==> src/rtl/cache_arbiter_pkg.sv <==
// Shared LC-3b memory types plus the state encoding and defaults used by
// the I/D cache arbiter (cache_arbiter) and its starvation counter.
package lc3b_types;

    typedef logic [15:0]  lc3b_word;
    typedef logic [127:0] lc3b_c_line;

    // Consecutive D grants (with I waiting) tolerated before I is forced to win.
    localparam int STARVE_LIMIT_DEFAULT = 4;

    typedef enum logic [2:0] {
        IDLE    = 3'd0,
        GRANT_I = 3'd1,
        GRANT_D = 3'd2,
        RESP_I  = 3'd3,
        RESP_D  = 3'd4
    } arb_state_t;

endpackage

==> src/rtl/cache_arbiter_starve_ctr.sv <==
// arb_starve_ctr: counts D grants taken while the I-cache is waiting and
// raises force_i_o once STARVE_LIMIT of them have happened back to back.
module arb_starve_ctr
    import lc3b_types::*;
#(
    parameter int STARVE_LIMIT = STARVE_LIMIT_DEFAULT
) (
    input  logic clk,
    input  logic reset,
    input  logic grant_d_i,
    input  logic grant_i_i,
    input  logic i_pending_i,
    output logic force_i_o
);

    localparam logic [3:0] LIMIT = 4'(STARVE_LIMIT);

    logic [3:0] cnt_q;
    logic [3:0] cnt_d;

    // Next count: any I grant or an uncontested D grant clears, a contested D grant saturates upward.
    always_comb begin
        cnt_d = cnt_q;
        if (grant_i_i) begin
            cnt_d = 4'd0;
        end else if (grant_d_i) begin
            if (!i_pending_i) begin
                cnt_d = 4'd0;
            end else if (cnt_q != LIMIT) begin
                cnt_d = cnt_q + 4'd1;
            end
        end
    end

    // Counter register with synchronous reset.
    always_ff @(posedge clk) begin
        if (reset) begin
            cnt_q <= 4'd0;
        end else begin
            cnt_q <= cnt_d;
        end
    end

    assign force_i_o = (cnt_q == LIMIT);

endmodule

==> src/rtl/cache_arbiter.sv <==
// cache_arbiter: shares one physical-memory port between the I-cache and the
// D-cache. D has priority unless the starvation counter forces an I grant.
// Optional performance counters are built when ARB_PERF_CNT_EN is defined.
module cache_arbiter
    import lc3b_types::*;
#(
    parameter int STARVE_LIMIT = STARVE_LIMIT_DEFAULT,
    parameter int ADDR_W       = $bits(lc3b_word),
    parameter int LINE_W       = $bits(lc3b_c_line)
) (
    input  logic              clk,
    input  logic              reset,
    input  logic              i_mem_read,
    input  logic [ADDR_W-1:0] i_mem_address,
    output logic [LINE_W-1:0] i_mem_rdata,
    output logic              i_mem_resp,
    input  logic              d_mem_read,
    input  logic              d_mem_write,
    input  logic [ADDR_W-1:0] d_mem_address,
    input  logic [LINE_W-1:0] d_mem_wdata,
    output logic [LINE_W-1:0] d_mem_rdata,
    output logic              d_mem_resp,
    output logic              pmem_read,
    output logic              pmem_write,
    output logic [ADDR_W-1:0] pmem_address,
    output logic [LINE_W-1:0] pmem_wdata,
    input  logic [LINE_W-1:0] pmem_rdata,
    input  logic              pmem_resp
`ifdef ARB_PERF_CNT_EN
    ,
    output logic [15:0]       i_grant_cnt,
    output logic [15:0]       d_grant_cnt,
    output logic [15:0]       conflict_cnt
`endif
);

    arb_state_t state_q;
    arb_state_t state_d;

    logic              grant_i;
    logic              grant_d;
    logic              force_i;
    logic              d_req;
    logic              in_grant;
    logic              d_is_write;

    logic [ADDR_W-1:0] addr_q;
    logic [LINE_W-1:0] wdata_q;
    logic              op_read_q;
    logic              op_write_q;
    logic [LINE_W-1:0] i_rdata_q;
    logic [LINE_W-1:0] d_rdata_q;

    assign d_req      = d_mem_read | d_mem_write;
    assign d_is_write = d_mem_write & ~d_mem_read;

    arb_starve_ctr #(
        .STARVE_LIMIT (STARVE_LIMIT)
    ) u_starve (
        .clk         (clk),
        .reset       (reset),
        .grant_d_i   (grant_d),
        .grant_i_i   (grant_i),
        .i_pending_i (i_mem_read),
        .force_i_o   (force_i)
    );

    // Next-state and grant decisions; grants only ever fire from IDLE.
    always_comb begin
        state_d = state_q;
        grant_i = 1'b0;
        grant_d = 1'b0;
        case (state_q)
            IDLE: begin
                if (d_req && !(i_mem_read && force_i)) begin
                    state_d = GRANT_D;
                    grant_d = 1'b1;
                end else if (i_mem_read) begin
                    state_d = GRANT_I;
                    grant_i = 1'b1;
                end
            end
            GRANT_I: if (pmem_resp) state_d = RESP_I;
            GRANT_D: if (pmem_resp) state_d = RESP_D;
            RESP_I:  state_d = IDLE;
            RESP_D:  state_d = IDLE;
            default: state_d = IDLE;
        endcase
    end

    // State register; reset abandons any transaction in flight.
    always_ff @(posedge clk) begin
        if (reset) begin
            state_q <= IDLE;
        end else begin
            state_q <= state_d;
        end
    end

    // Latch the winner's command at grant time and capture read lines on completion.
    always_ff @(posedge clk) begin
        if (reset) begin
            addr_q     <= '0;
            wdata_q    <= '0;
            op_read_q  <= 1'b0;
            op_write_q <= 1'b0;
            i_rdata_q  <= '0;
            d_rdata_q  <= '0;
        end else begin
            if (grant_d) begin
                addr_q     <= d_mem_address;
                op_read_q  <= d_mem_read;
                op_write_q <= d_is_write;
                if (d_is_write) begin
                    wdata_q <= d_mem_wdata;
                end
            end else if (grant_i) begin
                addr_q     <= i_mem_address;
                op_read_q  <= 1'b1;
                op_write_q <= 1'b0;
            end
            if (pmem_resp && op_read_q) begin
                if (state_q == GRANT_I) begin
                    i_rdata_q <= pmem_rdata;
                end
                if (state_q == GRANT_D) begin
                    d_rdata_q <= pmem_rdata;
                end
            end
        end
    end

    assign in_grant     = (state_q == GRANT_I) || (state_q == GRANT_D);
    assign pmem_read    = in_grant & op_read_q;
    assign pmem_write   = in_grant & op_write_q;
    assign pmem_address = addr_q;
    assign pmem_wdata   = wdata_q;
    assign i_mem_resp   = (state_q == RESP_I);
    assign d_mem_resp   = (state_q == RESP_D);
    assign i_mem_rdata  = i_rdata_q;
    assign d_mem_rdata  = d_rdata_q;

`ifdef ARB_PERF_CNT_EN
    logic [15:0] i_grant_cnt_q;
    logic [15:0] d_grant_cnt_q;
    logic [15:0] conflict_cnt_q;

    // Saturating grant and conflict counters.
    always_ff @(posedge clk) begin
        if (reset) begin
            i_grant_cnt_q  <= 16'd0;
            d_grant_cnt_q  <= 16'd0;
            conflict_cnt_q <= 16'd0;
        end else begin
            if (grant_i && i_grant_cnt_q != 16'hFFFF) begin
                i_grant_cnt_q <= i_grant_cnt_q + 16'd1;
            end
            if (grant_d && d_grant_cnt_q != 16'hFFFF) begin
                d_grant_cnt_q <= d_grant_cnt_q + 16'd1;
            end
            if (state_q == IDLE && i_mem_read && d_req && conflict_cnt_q != 16'hFFFF) begin
                conflict_cnt_q <= conflict_cnt_q + 16'd1;
            end
        end
    end

    assign i_grant_cnt  = i_grant_cnt_q;
    assign d_grant_cnt  = d_grant_cnt_q;
    assign conflict_cnt = conflict_cnt_q;
`endif

`ifndef SYNTHESIS
    // A simultaneous D read and write is a protocol violation (read takes precedence).
    always_ff @(posedge clk) begin
        if (!reset) begin
            assert (!(d_mem_read && d_mem_write));
        end
    end
`endif

endmodule

==> config.mk <==
export PLATFORM = ihp-sg13g2
export DESIGN_NAME = cache_arbiter
export DESIGN_NICKNAME = d
export VERILOG_FILES = /design/src/rtl/cache_arbiter_pkg.sv /design/src/rtl/cache_arbiter_starve_ctr.sv /design/src/rtl/cache_arbiter.sv
export SDC_FILE = /design/constraint.sdc
export NUM_CORES = 1
export LEC_CHECK = 0
export BUFFER_PORTS_ARGS = -buffer_cell sg13g2_buf_2
export CAP_MARGIN = 20
export CORE_MARGIN = 24
export CORE_UTILIZATION = 47
export CTS_BUF_LIST = sg13g2_buf_2 sg13g2_buf_4 sg13g2_buf_8
export DETAILED_ROUTE_END_ITERATION = 16
export GPL_TIMING_DRIVEN = 0
export HOLD_SLACK_MARGIN = 0.15
export PLACE_DENSITY = 0.79
export SLEW_MARGIN = 20
export SYNTH_ARGS = -nofsm -noshare
export SYNTH_HDL_FRONTEND = slang
export SYNTH_SLANG_ARGS = --single-unit
==> constraint.sdc <==
create_clock -name clk -period 1 [get_ports clk]
set_input_delay 0.15 -clock clk [delete_from_list [all_inputs] [get_ports clk]]
set_output_delay 0.15 -clock clk [all_outputs]
set_load 0.01 [all_outputs]
==> results of run 1 <==
-- sequential cells by signal (all words and copies together), names as in the netlist --
name / count
d_mem_rdata: 128
i_mem_rdata: 128
pmem_wdata: 128
pmem_address: 16
u_starve.cnt_q: 4
state_q: 3
op_read_q: 1
op_write_q: 1
-- critical path: cells and delay by family (launching register included) --
family | cells | cell delay [ns]
AOI/OAI and AO/OA | 2 | 0.33
and+or+nand+nor | 2 | 0.26
DFF | 1 | 0.21
buffers and inverters | 5 | 0.45
-- layout make-up --
class	instances	area, um2	share of cell area [%]
Inverter	22	121.6	0.2021
Multi-Input combinational cell	1275	13310	22.13
Clock buffer	65	1533	2.549
Timing Repair Buffer	1269	18030	29.97
Clock inverter	2	23.59	0.03922
Sequential cell	409	20050	33.33
Tie cell	409	2968	4.935
Buffer	174	4119	6.848
-- routing by layer --
| metal | GRT usage [%] | up-vias | routed length (um) | share of wire, % |
|---|---|---|---|---|
| Metal5 | 0.3548 | - | 2504 | 1.4 |
| Metal4 | 4.735 | 203 | 29000 | 17 |
| Metal3 | 27.33 | 3100 | 68400 | 39 |
| Metal2 | 45.63 | 12390 | 74010 | 43 |
| Metal1 | - | 9829 | - | - |
-- final timing paths --
kind	startpoint	end	slack, ns	depth (start not counted)
min reg2reg	i_mem_rdata[105]	i_mem_rdata[105]	0.30	2
min	i_mem_read	u_starve.cnt_q[1]	0.11	3
max	state_q[1]	pmem_address[11]	-0.44	9
max reg2reg	state_q[1]	pmem_address[11]	-0.44	9
-- kinds of logic after synthesis --
| group | synth area share (%) |
|---|---|
| XOR/XNOR | 0.04343 |
| buffers and inverters | 7.498 |
| flip-flops | 59.95 |
| multiplexers | 0.05429 |
| AO/OA/AOI/OAI | 15.95 |
| AND/OR/NAND/NOR | 16.48 |
| other | 0.02172 |
-- metrics by stage --
| stage | cells | setup TNS, ns | hold WS [ns] | cell area [um2] |
|---|---|---|---|---|
| floorplan | 2298 | -4.490 | 0.2558 | 36400 |
| global placement | 2994 | -66.78 | 0.2848 | 42720 |
| detailed placement | 3166 | -310.65 | 0.2875 | 43960 |
| finish | 3625 | -107.36 | 0.1079 | 60140 |
| CTS | 3565 | -79.69 | 0.04892 | 56120 |
| global route | 3625 | -135.10 | 0.07147 | 60140 |
-- placed cells by master, fill, tap and decap left out, types with 2 or more instances in the layout --
| cell type | netlist | layout |
|---|---|---|
| or2_1 | 2 | 2 |
| nand2_1 | 517 | 180 |
| o21ai_1 | 148 | 148 |
| a21oi_1 | 403 | 185 |
| inv_1 | 22 | 22 |
| dfrbpq_1 | 409 | 404 |
| nand2_2 | 2 | 339 |
| nor3_1 | 4 | 3 |
| nor2b_2 | 1 | 4 |
| buf_2 | 54 | 735 |
| tiehi | 1 | 409 |
| nor2_1 | 6 | 6 |
| and2_1 | 5 | 4 |
| dlygate4sd3_1 | 0 | 291 |
| buf_1 | 56 | 144 |
| buf_4 | 28 | 22 |
| buf_8 | 44 | 158 |
| a21oi_2 | 0 | 218 |
| nand4_1 | 2 | 2 |
| nor3_2 | 1 | 2 |
| nand3_1 | 130 | 130 |
| a221oi_1 | 22 | 22 |
| or3_1 | 4 | 4 |
| and3_1 | 17 | 16 |
| buf_16 | 1 | 158 |
| dfrbpq_2 | 0 | 5 |
-- power by group through the flow --
stage	combinational [mW]	sequential, mW	clock [mW]
6_report	6.51	23.2	9.74
5_1_grt	6.70	23.2	10.0
4_1_cts	4.97	23.1	8.99
3_5_place_dp	3.25	23.4	0
3_3_place_gp	2.98	23.3	0
2_1_floorplan	1.49	23.4	0
-- timing repair --
action	in CTS	in global routing
hold endpoints to repair	407	3
setup buffers	46	65
resized for setup	786	440
pin swaps	376	252
setup endpoints to repair	412	412
hold buffers	290	1
==> metrics.md, run 1 <==
| Metric | Value |
|---|---|
| Status | complete, but fails checks |
| Failing checks | setup timing |
| Clock root cell | buf_8 |
| Die footprint | 99,010 um2 |
| First-pass GRT wire length | 206,500 um |
| Vias | 25,520 |
| Tot Pwr | 39.49 mW |
| Max-cap violations | 0 |
| Min-Delay Path Class | input port to register |
| Register bit total from synthesis | just over 400 |
| Die width | 314.7 um |
| Most frequent cells after synthesis | 517 x nand2_1, 409 x dfrbpq_1, 403 x a21oi_1 |
| Final Wtd Congestion | 0.6650 |
| Iteration-0 DRC Markers | 3,542 |
| Area growth from synthesis to layout | 79.97% |
| Starting Density | between 40% and 50% |
| Critical path, cell by cell | buf_16, nor3_2, buf_2, buf_8, buf_16, buf_8, and3_1, a21oi_2, a221oi_1 |
| Worst setup SP type | register |
| Final setup viols | just over 400 |
| Reg clk slew, reported paths | 0.04 ns |
| Port Buffers | 696 |
| Crit-path max cell delay | 0.25 ns |
| Clock Skew | 0.01095 ns |
| Crit Path Category | register to register |
| Core box area | between 60,000 and 70,000 um2 |
| Yosys cell types | 31 |
| Synth Warn # | 1 |
| DP HPWL | slightly above 90,000 um |
| Layout cell share with drive strength beyond 1 | a little under half |
| Slew Limit Fails | 0 |
| Critical Path RT | about 1.2 ns |
| Final nets | 3,915 |
| Diode count | 0 |
| Share of power burned in the clock network | 24.7% |
| Post-synthesis area per instance | 17.68 um2 |
| Synth area leader | dfrbpq_1 |
| Avg WL per Cell | about 48 um |
| Max VDD drop | 0.01854 V |
| Max-fanout violation count | 0 |
| Sw frac | 21.19% |
| Final min period | 1.435 ns |
| Antenna viol nets, final | 0 |
| Most used DFF post-synth | dfrbpq_1 |
| Ranking of synthesized cells by area | dfrbpq_1 60%, nand2_1 11%, a21oi_1 11% |
| Vert. Die Dim | 314.7 um |
| Via/cell ratio | ~7.0 |
| Pre-Repair DR Iteration Count | 7 |
| FP Rows | 69 |
| RSZ-0062 raised after global routing | true |
| Psw | 8.369 mW |
| Share of the synthesized area in the top cell type | 59.95% |
| Mapped Area | about 33,000 um2 |
| Design internal power | a little over 30 mW |
| I/O pin count | 698 |
| Largest net degree at the start of global routing | 9 |
| Overflow after GRT | 0 |
| Tapcells | 0 |
| Crit end category | register |
| Flop pwr share | 58.8% |
| Final WS setup | -0.4355 ns |
| Sequential fraction of the synthesis area | between 50% and 60% |
| Worst skew pair latency | 0.34 ns |
| CP max stage cell | a221oi_1 |
| Count leader, synth | nand2_1 |
| CTS tree | built |
| Slew @ Worst Pin | between 0.3 and 0.4 ns |
| Final core utilization | 86.56% |
| Number of fill cells | 1,666 |
| Place WS | -1.032 ns |
| GRT Overall Usage | about a fifth |
| Number of hold violations in the final report | 0 |
| Post-Synthesis Cells | 1,890 |
| Clock sinks | 409 |
| Max clock buf depth | 3 |
| Total wire length | around 170,000 um |
| Vias in the first global route | approximately 23,000 |
| Initial antenna violation count | 0 |
| Inserted Clock Buffers | 61 |
| Fmax | 0.6966 GHz |
| Worst path arrival time | 1.59 ns |
| H-tree Lvls | 3 |
| Period utilization | 143.5% |
| Gate power share | 16.5% |
| # DRC | 0 |
| Leakage | between 1000 and 1500 nW |
| Relative slew margins | 86.76% |
| Pwr dens | between 600 and 700 nW/um2 |
| CP max FO | 8 |
(Power assumes the default switching activity.)
==> run 2: changes to the inputs <==
--- a/config.mk
+++ b/config.mk
@@ -8,12 +8,12 @@
 export BUFFER_PORTS_ARGS = -buffer_cell sg13g2_buf_2
 export CAP_MARGIN = 20
 export CORE_MARGIN = 24
-export CORE_UTILIZATION = 47
-export CTS_BUF_LIST = sg13g2_buf_2 sg13g2_buf_4 sg13g2_buf_8
+export CORE_UTILIZATION = 46
+export CTS_BUF_LIST = sg13g2_buf_16
 export DETAILED_ROUTE_END_ITERATION = 16
 export GPL_TIMING_DRIVEN = 0
 export HOLD_SLACK_MARGIN = 0.15
-export PLACE_DENSITY = 0.79
+export PLACE_DENSITY = 0.78
 export SLEW_MARGIN = 20
 export SYNTH_ARGS = -nofsm -noshare
 export SYNTH_HDL_FRONTEND = slang
==> run 2 against run 1 <==
  * Final area is 1.4% lower
  * Sequential share of layout area is 0.49 points higher
  * Largest power group unchanged
  * The flow still finishes with violations (setup timing)
  * First-iteration DRC count is 0.93% higher
  * Via count is 1.8% lower
  * Setup slack worse by 0.13 ns
  * Non-clock buffer count is 4 lower
  * Wire length is 3.6% lower
  * Global-route usage is 0.058 points higher
  * Count of clock-buffer cells in the layout is 1 higher
  * Cell count is 0.11% lower
  * Clock power is 56% higher
  * Highest routed layer unchanged
  * Register-to-register slack worse by 0.13 ns
==> metrics.md, run 2 (synthesis results as in run 1) <==
| Metric | Value |
|---|---|
| DP Area | 43,960 um2 (unchanged) |
| WL Metal3 | 65,640 um (-4.0%) |
| Final core utilization | 83.19% (-3.4 points) |
| Slew @ Worst Pin | 0.3163 ns (-0.01581 ns) |
| Critical Path RT | 1.16 ns (about the same) |
| Vias | 25,070 (-1.8%) |
| Relative slew margins | 87.39% (+0.63 points) |
| Overflow after GRT | 0 (unchanged) |
| Worst skew pair latency | 0.30 ns (-0.04 ns) |
| Failing checks | setup timing |
| Final min period | 1.569 ns (+0.1333 ns) |
| Commonest non-fill, non-tap cell in the layout | buf_2 |
| Register area | 20,040 um2 (about the same) |
| Max-cap violations | 0 (unchanged) |
| Pwr dens | 754.2 nW/um2 (+15%) |
| CP max stage cell | nor3_2 |
| Pre-Repair DR Iteration Count | 5 (-2) |
| Area growth from synthesis to layout | 77.36% |
| CTS tree | built |
| Metal4 wire length | 27,120 um (-6.5%) |
| Port Buffers | 696 (unchanged) |
| Largest net degree at the start of global routing | 9 (unchanged) |
| Design area | 59,270 um2 (-1.4%) |
| Reg clk slew, reported paths | 0.03 ns (about the same) |
| Starting Density | 46.90% (-1.2 points) |
| Core box area | 71,250 um2 (+2.5%) |
| Vert. Die Dim | 317.5 um (+0.92%) |
| Number of hold violations in the final report | 0 (unchanged) |
| Layout cell share with drive strength beyond 1 | 40.43% (-5.0 points) |
| Period utilization | 156.9% (+13 points) |
| Final nets | 3,911 (-0.10%) |
| Final WS setup | -0.5687 ns (-0.1333 ns) |
| Avg WL per Cell | 46.30 um (-3.5%) |
| Min-Delay Path Class | input port to register |
| Worst path arrival time | 1.73 ns (+0.14 ns) |
| I/O pin count | 698 (unchanged) |
| Final setup viols | 413 (+0.24%) |
| Slew Limit Fails | 0 (unchanged) |
| Clock Skew | 0.007578 ns (-0.003373 ns) |
| Tot Pwr | 44.70 mW (+13%) |
| Reg2Reg Depth | 11 (+2) |
| # DRC | 0 (unchanged) |
| Diode count | 0 (unchanged) |
| DP HPWL | 93,600 um (+1.3%) |
| Max clock buf depth | 3 (unchanged) |
| Number of fill cells | 1,875 (+13%) |
| Clock sinks | 409 (unchanged) |
| RSZ-0062 raised after global routing | true |
| Place WS | -1.052 ns (-0.02047 ns) |
| CP max FO | 8 (unchanged) |
| Multi-input gate area | 12,640 um2 (-5.0%) |
| Max-fanout violation count | 0 (unchanged) |
| Inserted Clock Buffers | 61 (unchanged) |
| Die footprint | 100,800 um2 (+1.8%) |
| GRT Overall Usage | 19.00% (+0.058 points) |
| Non-filler cells, final | 3,621 (-0.11%) |
| Final Wtd Congestion | 0.6761 (+1.7%) |
| Max VDD drop | 0.01931 V (+4.1%) |
| FP Rows | 70 (+1.4%) |
| Worst setup SP type | register |
| Via/cell ratio | 6.923 (-1.7%) |
| Iteration-0 DRC Markers | 3,575 (+0.93%) |
| Fmax | 0.6375 GHz (-8.5%) |
| WL Metal2 | 73,080 um (-1.3%) |
| Total wire length | 167,700 um (-3.6%) |
| Crit-path max cell delay | 0.19 ns (-0.06 ns) |
| Most frequent cells in the layout | 754 x buf_2, 409 x tiehi, 405 x dfrbpq_1 |
| Initial antenna violation count | 0 (unchanged) |
| Die width | 317.5 um (+0.92%) |
| First-pass GRT wire length | 212,700 um (+3.0%) |
| Clock root cell | buf_16 |
| Critical path, cell by cell | buf_8, nor3_2, buf_2, nand2_2, buf_8, buf_16, buf_2, buf_16, buf_16, o21ai_1, a21oi_1 |
| Leakage | 1537 nW (+11%) |
| Status | complete, but fails checks |
| Tapcells | 0 (unchanged) |
| Vias in the first global route | 22,990 (+1.7%) |
| Crit Path Category | register to register |
| Hold path depth | 4 (+1) |
| H-tree Lvls | 3 (unchanged) |
| DP Cell Count | 3,166 (unchanged) |
| Antenna viol nets, final | 0 (unchanged) |
| Crit end category | register |
| Cell repeated most along the worst path | buf_16 |
==> run 2: cell types whose count changed in the layout (fill, tap and decap cells not counted), sizes merged <==
cell  before   now
buf     1217  1214
inv       24    23
==> run 2: critical path: cells and delay by family (launching register included) <==
family	cells	cell delay [ns]
AO/OA/AOI/OAI	2	0.28
buffers and inverters	7	0.67
flip-flops	1	0.18
AND/OR/NAND/NOR	2	0.30
==> run 2: power by group <==
group,internal (mW),switching [mW]
Clock,9.60,5.57
Combinational,3.18,3.04
Sequential,23.0,0.324
Total,35.8,8.94
==> run 2: final timing paths <==
check	startpoint	endpoint	slack, ns
max	state_q[0]	pmem_wdata[50]	-0.57
min	i_mem_read	u_starve.cnt_q[3]	0.22
max reg2reg	state_q[0]	pmem_wdata[50]	-0.57
min reg2reg	i_mem_rdata[107]	i_mem_rdata[107]	0.30
==> run 2: final cells by class <==
type / count / area share [%]
repair buffers: 1264 / 28.45
plain buffers: 175 / 6.141
flip-flops and latches: 409 / 33.82
clock buffers: 66 / 5.051
tie cells: 409 / 5.008
multi-input cells: 1275 / 21.33
inverters: 22 / 0.2020
clock inverters: 1 / 0.009183
==> run 2: metal layers <==
metal | GRT usage (%) | share of wire [%] | up-vias
Metal5 | 0.2384 | 1.1 | -
Metal4 | 4.519 | 16 | 170
Metal3 | 26.97 | 39 | 2931
Metal2 | 46.74 | 44 | 12160
Metal1 | - | - | 9808
==> run 2: stage by stage <==
stage	setup TNS [ns]	hold slack [ns]
floorplan	-4.490	0.2558
global placement	-57.43	0.2854
detailed placement	-314.13	0.2878
CTS	-87.13	0.07198
global route	-141.43	0.2110
finish	-123.18	0.2210
==> run 2: what timing repair did <==
| item | 4_1_cts | 5_1_grt |
|---|---|---|
| setup endpoints to repair | 412 | 413 |
| pin swaps | 321 | 147 |
| hold buffers | 290 | 1 |
| endpoints found under the hold margin | 406 | 1 |
| gates cloned | 0 | 0 |
| setup buffers | 46 | 60 |
| gates resized for setup | 782 | 161 |
==> run 3: changes to the inputs <==
--- a/config.mk
+++ b/config.mk
@@ -18,3 +18,4 @@
 export SYNTH_ARGS = -nofsm -noshare
 export SYNTH_HDL_FRONTEND = slang
 export SYNTH_SLANG_ARGS = --single-unit
+export TNS_END_PERCENT = 1
==> run 3 against run 2 <==
  * The flow still finishes with violations (setup timing)
  * Via count down 1.6%
  * Final area is 3.0% lower
  * Clock power barely moved
  * Utilization is 2.5 points lower
  * Sequential cell count did not move
  * Cell count down 2.0%
==> metrics.md, run 3 (synthesis results as in run 1) <==
| Metric | Value |
|---|---|
| Die footprint | 100,800 um2 (unchanged) |
| Worst skew pair latency | 0.30 ns (about the same) |
| Number of fill cells | 2,049 (+9.3%) |
| Inserted Clock Buffers | 61 (unchanged) |
| Relative slew margins | 88.20% (+0.81 points) |
| Critical Path RT | 1.14 ns (-0.02 ns) |
| Max-cap violations | 0 (unchanged) |
| Vias in the first global route | 21,920 (-4.6%) |
| Slew @ Worst Pin | 0.2958 ns (-0.02042 ns) |
| H-tree Lvls | 3 (unchanged) |
| Initial antenna violation count | 0 (unchanged) |
| DP HPWL | 93,580 um (about the same) |
| Multi-input gate area | 12,500 um2 (-1.1%) |
| Pre-Repair DR Iteration Count | 5 (unchanged) |
| First-pass GRT wire length | 198,500 um (-6.7%) |
| Register-to-register setup slack | -0.48 ns (+0.09 ns) |
| Critical path, cell by cell | buf_2, nor3_2, buf_2, nand2_2, buf_8, buf_16, buf_4, buf_8, o21ai_1, a21oi_1 |
| Overflow after GRT | 0 (unchanged) |
| CTS tree | built |
| Crit-path max cell delay | 0.21 ns (+0.02 ns) |
| RSZ-0062 raised after global routing | true |
| Via/cell ratio | 6.948 (+0.35%) |
| Iteration-0 DRC Markers | 3,308 (-7.5%) |
| Largest net degree at the start of global routing | 9 (unchanged) |
| CP max FO | 8 (unchanged) |
| Reg clk slew, reported paths | 0.03 ns (about the same) |
| Number of hold violations in the final report | 0 (unchanged) |
| Reg2Reg Capture Point | pmem_wdata[76] |
| Final nets | 3,840 (-1.8%) |
| Die width | 317.5 um (unchanged) |
| Clock sinks | 409 (unchanged) |
| Worst path arrival time | 1.62 ns (-0.11 ns) |
| Failing checks | setup timing |
| Final Wtd Congestion | 0.6719 (-0.62%) |
| Non-filler cells, final | 3,550 (-2.0%) |
| Status | complete, but fails checks |
| Design area | 57,470 um2 (-3.0%) |
| Final setup viols | 412 (-0.24%) |
| Area growth from synthesis to layout | 71.96% |
| Clock root cell | buf_16 |
| Worst hold start | i_mem_read |
| I/O pin count | 698 (unchanged) |
| Total wire length | 165,300 um (-1.4%) |
| Hold path depth | 4 (unchanged) |
| Most frequent cells in the layout | 739 x buf_2, 409 x tiehi, 405 x dfrbpq_1 |
| Core box area | 71,250 um2 (unchanged) |
| Hold Path End | u_starve.cnt_q[0] |
| Fmax | 0.6774 GHz (+6.3%) |
| Period utilization | 147.6% (-9.2 points) |
| Diode count | 0 (unchanged) |
| DP Area | 43,940 um2 (about the same) |
| FP Rows | 70 (unchanged) |
| # DRC | 0 (unchanged) |
| Final WS setup | -0.4762 ns (+0.09249 ns) |
| DP Cell Count | 3,166 (unchanged) |
| Min-Delay Path Class | input port to register |
| Reg2Reg Depth | 10 (-1) |
| Final min period | 1.476 ns (-0.09249 ns) |
| Leakage | 1587 nW (+3.2%) |
| Reg-to-reg startpoint | state_q[2] |
| Starting Density | 46.90% (unchanged) |
| Antenna viol nets, final | 0 (unchanged) |
| CP max stage cell | dfrbpq_2 |
| Tapcells | 0 (unchanged) |
| Max-fanout violation count | 0 (unchanged) |
| GRT Overall Usage | 17.66% (-1.3 points) |
| Register area | 20,040 um2 (unchanged) |
| Commonest non-fill, non-tap cell in the layout | buf_2 |
| Crit Path Category | register to register |
| Max clock buf depth | 3 (unchanged) |
| Max VDD drop | 0.03002 V (+55%) |
| Worst setup SP type | register |
| Clock Skew | 0.01105 ns (+0.003476 ns) |
| Crit end category | register |
| Slew Limit Fails | 0 (unchanged) |
| Port Buffers | 696 (unchanged) |
| Layout cell share with drive strength beyond 1 | 39.80% (-0.63 points) |
| Pwr dens | 766.5 nW/um2 (+1.6%) |
| Vert. Die Dim | 317.5 um (unchanged) |
| Vias | 24,660 (-1.6%) |
| Avg WL per Cell | 46.56 um (+0.57%) |
-- run 3: cell types whose count changed in the layout (fill, tap and decap cells not counted), moves of 2 or more --
cell	delta
buf_4	+12
buf_1	-51
buf_8	+23
a21oi_2	-23
nand2_1	+9
nor3_1	-2
buf_2	-15
nand2_2	-9
nor3_2	+2
a21oi_1	+23
dlygate4sd2_1	+2
buf_16	-42
-- run 3: cell type report --
type | instances | area share, %
sequential | 409 | 34.88
inverter | 22 | 0.2115
tie | 409 | 5.165
clock buffer | 66 | 5.209
timing repair buffer | 1189 | 27.12
buffer | 179 | 5.655
clock inverter | 1 | 0.009472
multi-input combinational | 1275 | 21.75
-- run 3: worst max path at each step --
stage / startpoint / to / depth (start not counted)
2_1_floorplan: state_q[1] / pmem_wdata[70] / 8
3_3_place_gp: reset / pmem_wdata[42] / 5
3_5_place_dp: state_q[2] / i_mem_rdata[26] / 11
4_1_cts: state_q[2] / i_mem_rdata[26] / 10
5_1_grt: state_q[2] / pmem_wdata[121] / 10
6_report: state_q[2] / pmem_wdata[76] / 10
-- run 3: per-layer routing --
metal	GRT usage (%)	routed length [um]
Metal5	0.1377	2130
Metal2	43.77	73060
Metal3	26.06	64080
Metal4	2.720	26040
-- run 3: stage by stage --
stage	TNS, ns	hold slack (ns)	utilization [%]	setup WS [ns]	total power, mW
4_1_cts	-84.36	0.1541	77.50	-0.3019	42.35
3_3_place_gp	-68.95	0.2849	59.92	-0.2558	26.28
5_1_grt	-139.54	0.2011	80.65	-0.4758	44.59
3_5_place_dp	-317.66	0.2890	61.67	-1.060	26.58
2_1_floorplan	-4.716	0.2558	-	-0.04415	24.92
6_report	-115.79	0.2169	80.65	-0.4762	44.05
-- run 3: where the power goes --
group,total (mW),switching [mW],internal (mW)
clock,15.2,5.57,9.60
sequential,23.3,0.310,23.0
combinational,5.59,2.86,2.73
total,44.1,8.74,35.3
-- run 3: repair_timing --
action | 4_1_cts | 5_1_grt
setup buffers | 19 | 9
pin swaps | 159 | 100
gates resized for setup | 526 | 345
hold buffers | 293 | 0
endpoints found under the hold margin | 404 | 0
setup endpoints to repair | 412 | 413
gates cloned | 0 | 0
-- run 3: critical path: cells and delay by family (launching register included) --
family	cells	cell delay (ns)
buf+inv	6	0.60
compound gates	2	0.31
flops	1	0.21
simple gates	2	0.19
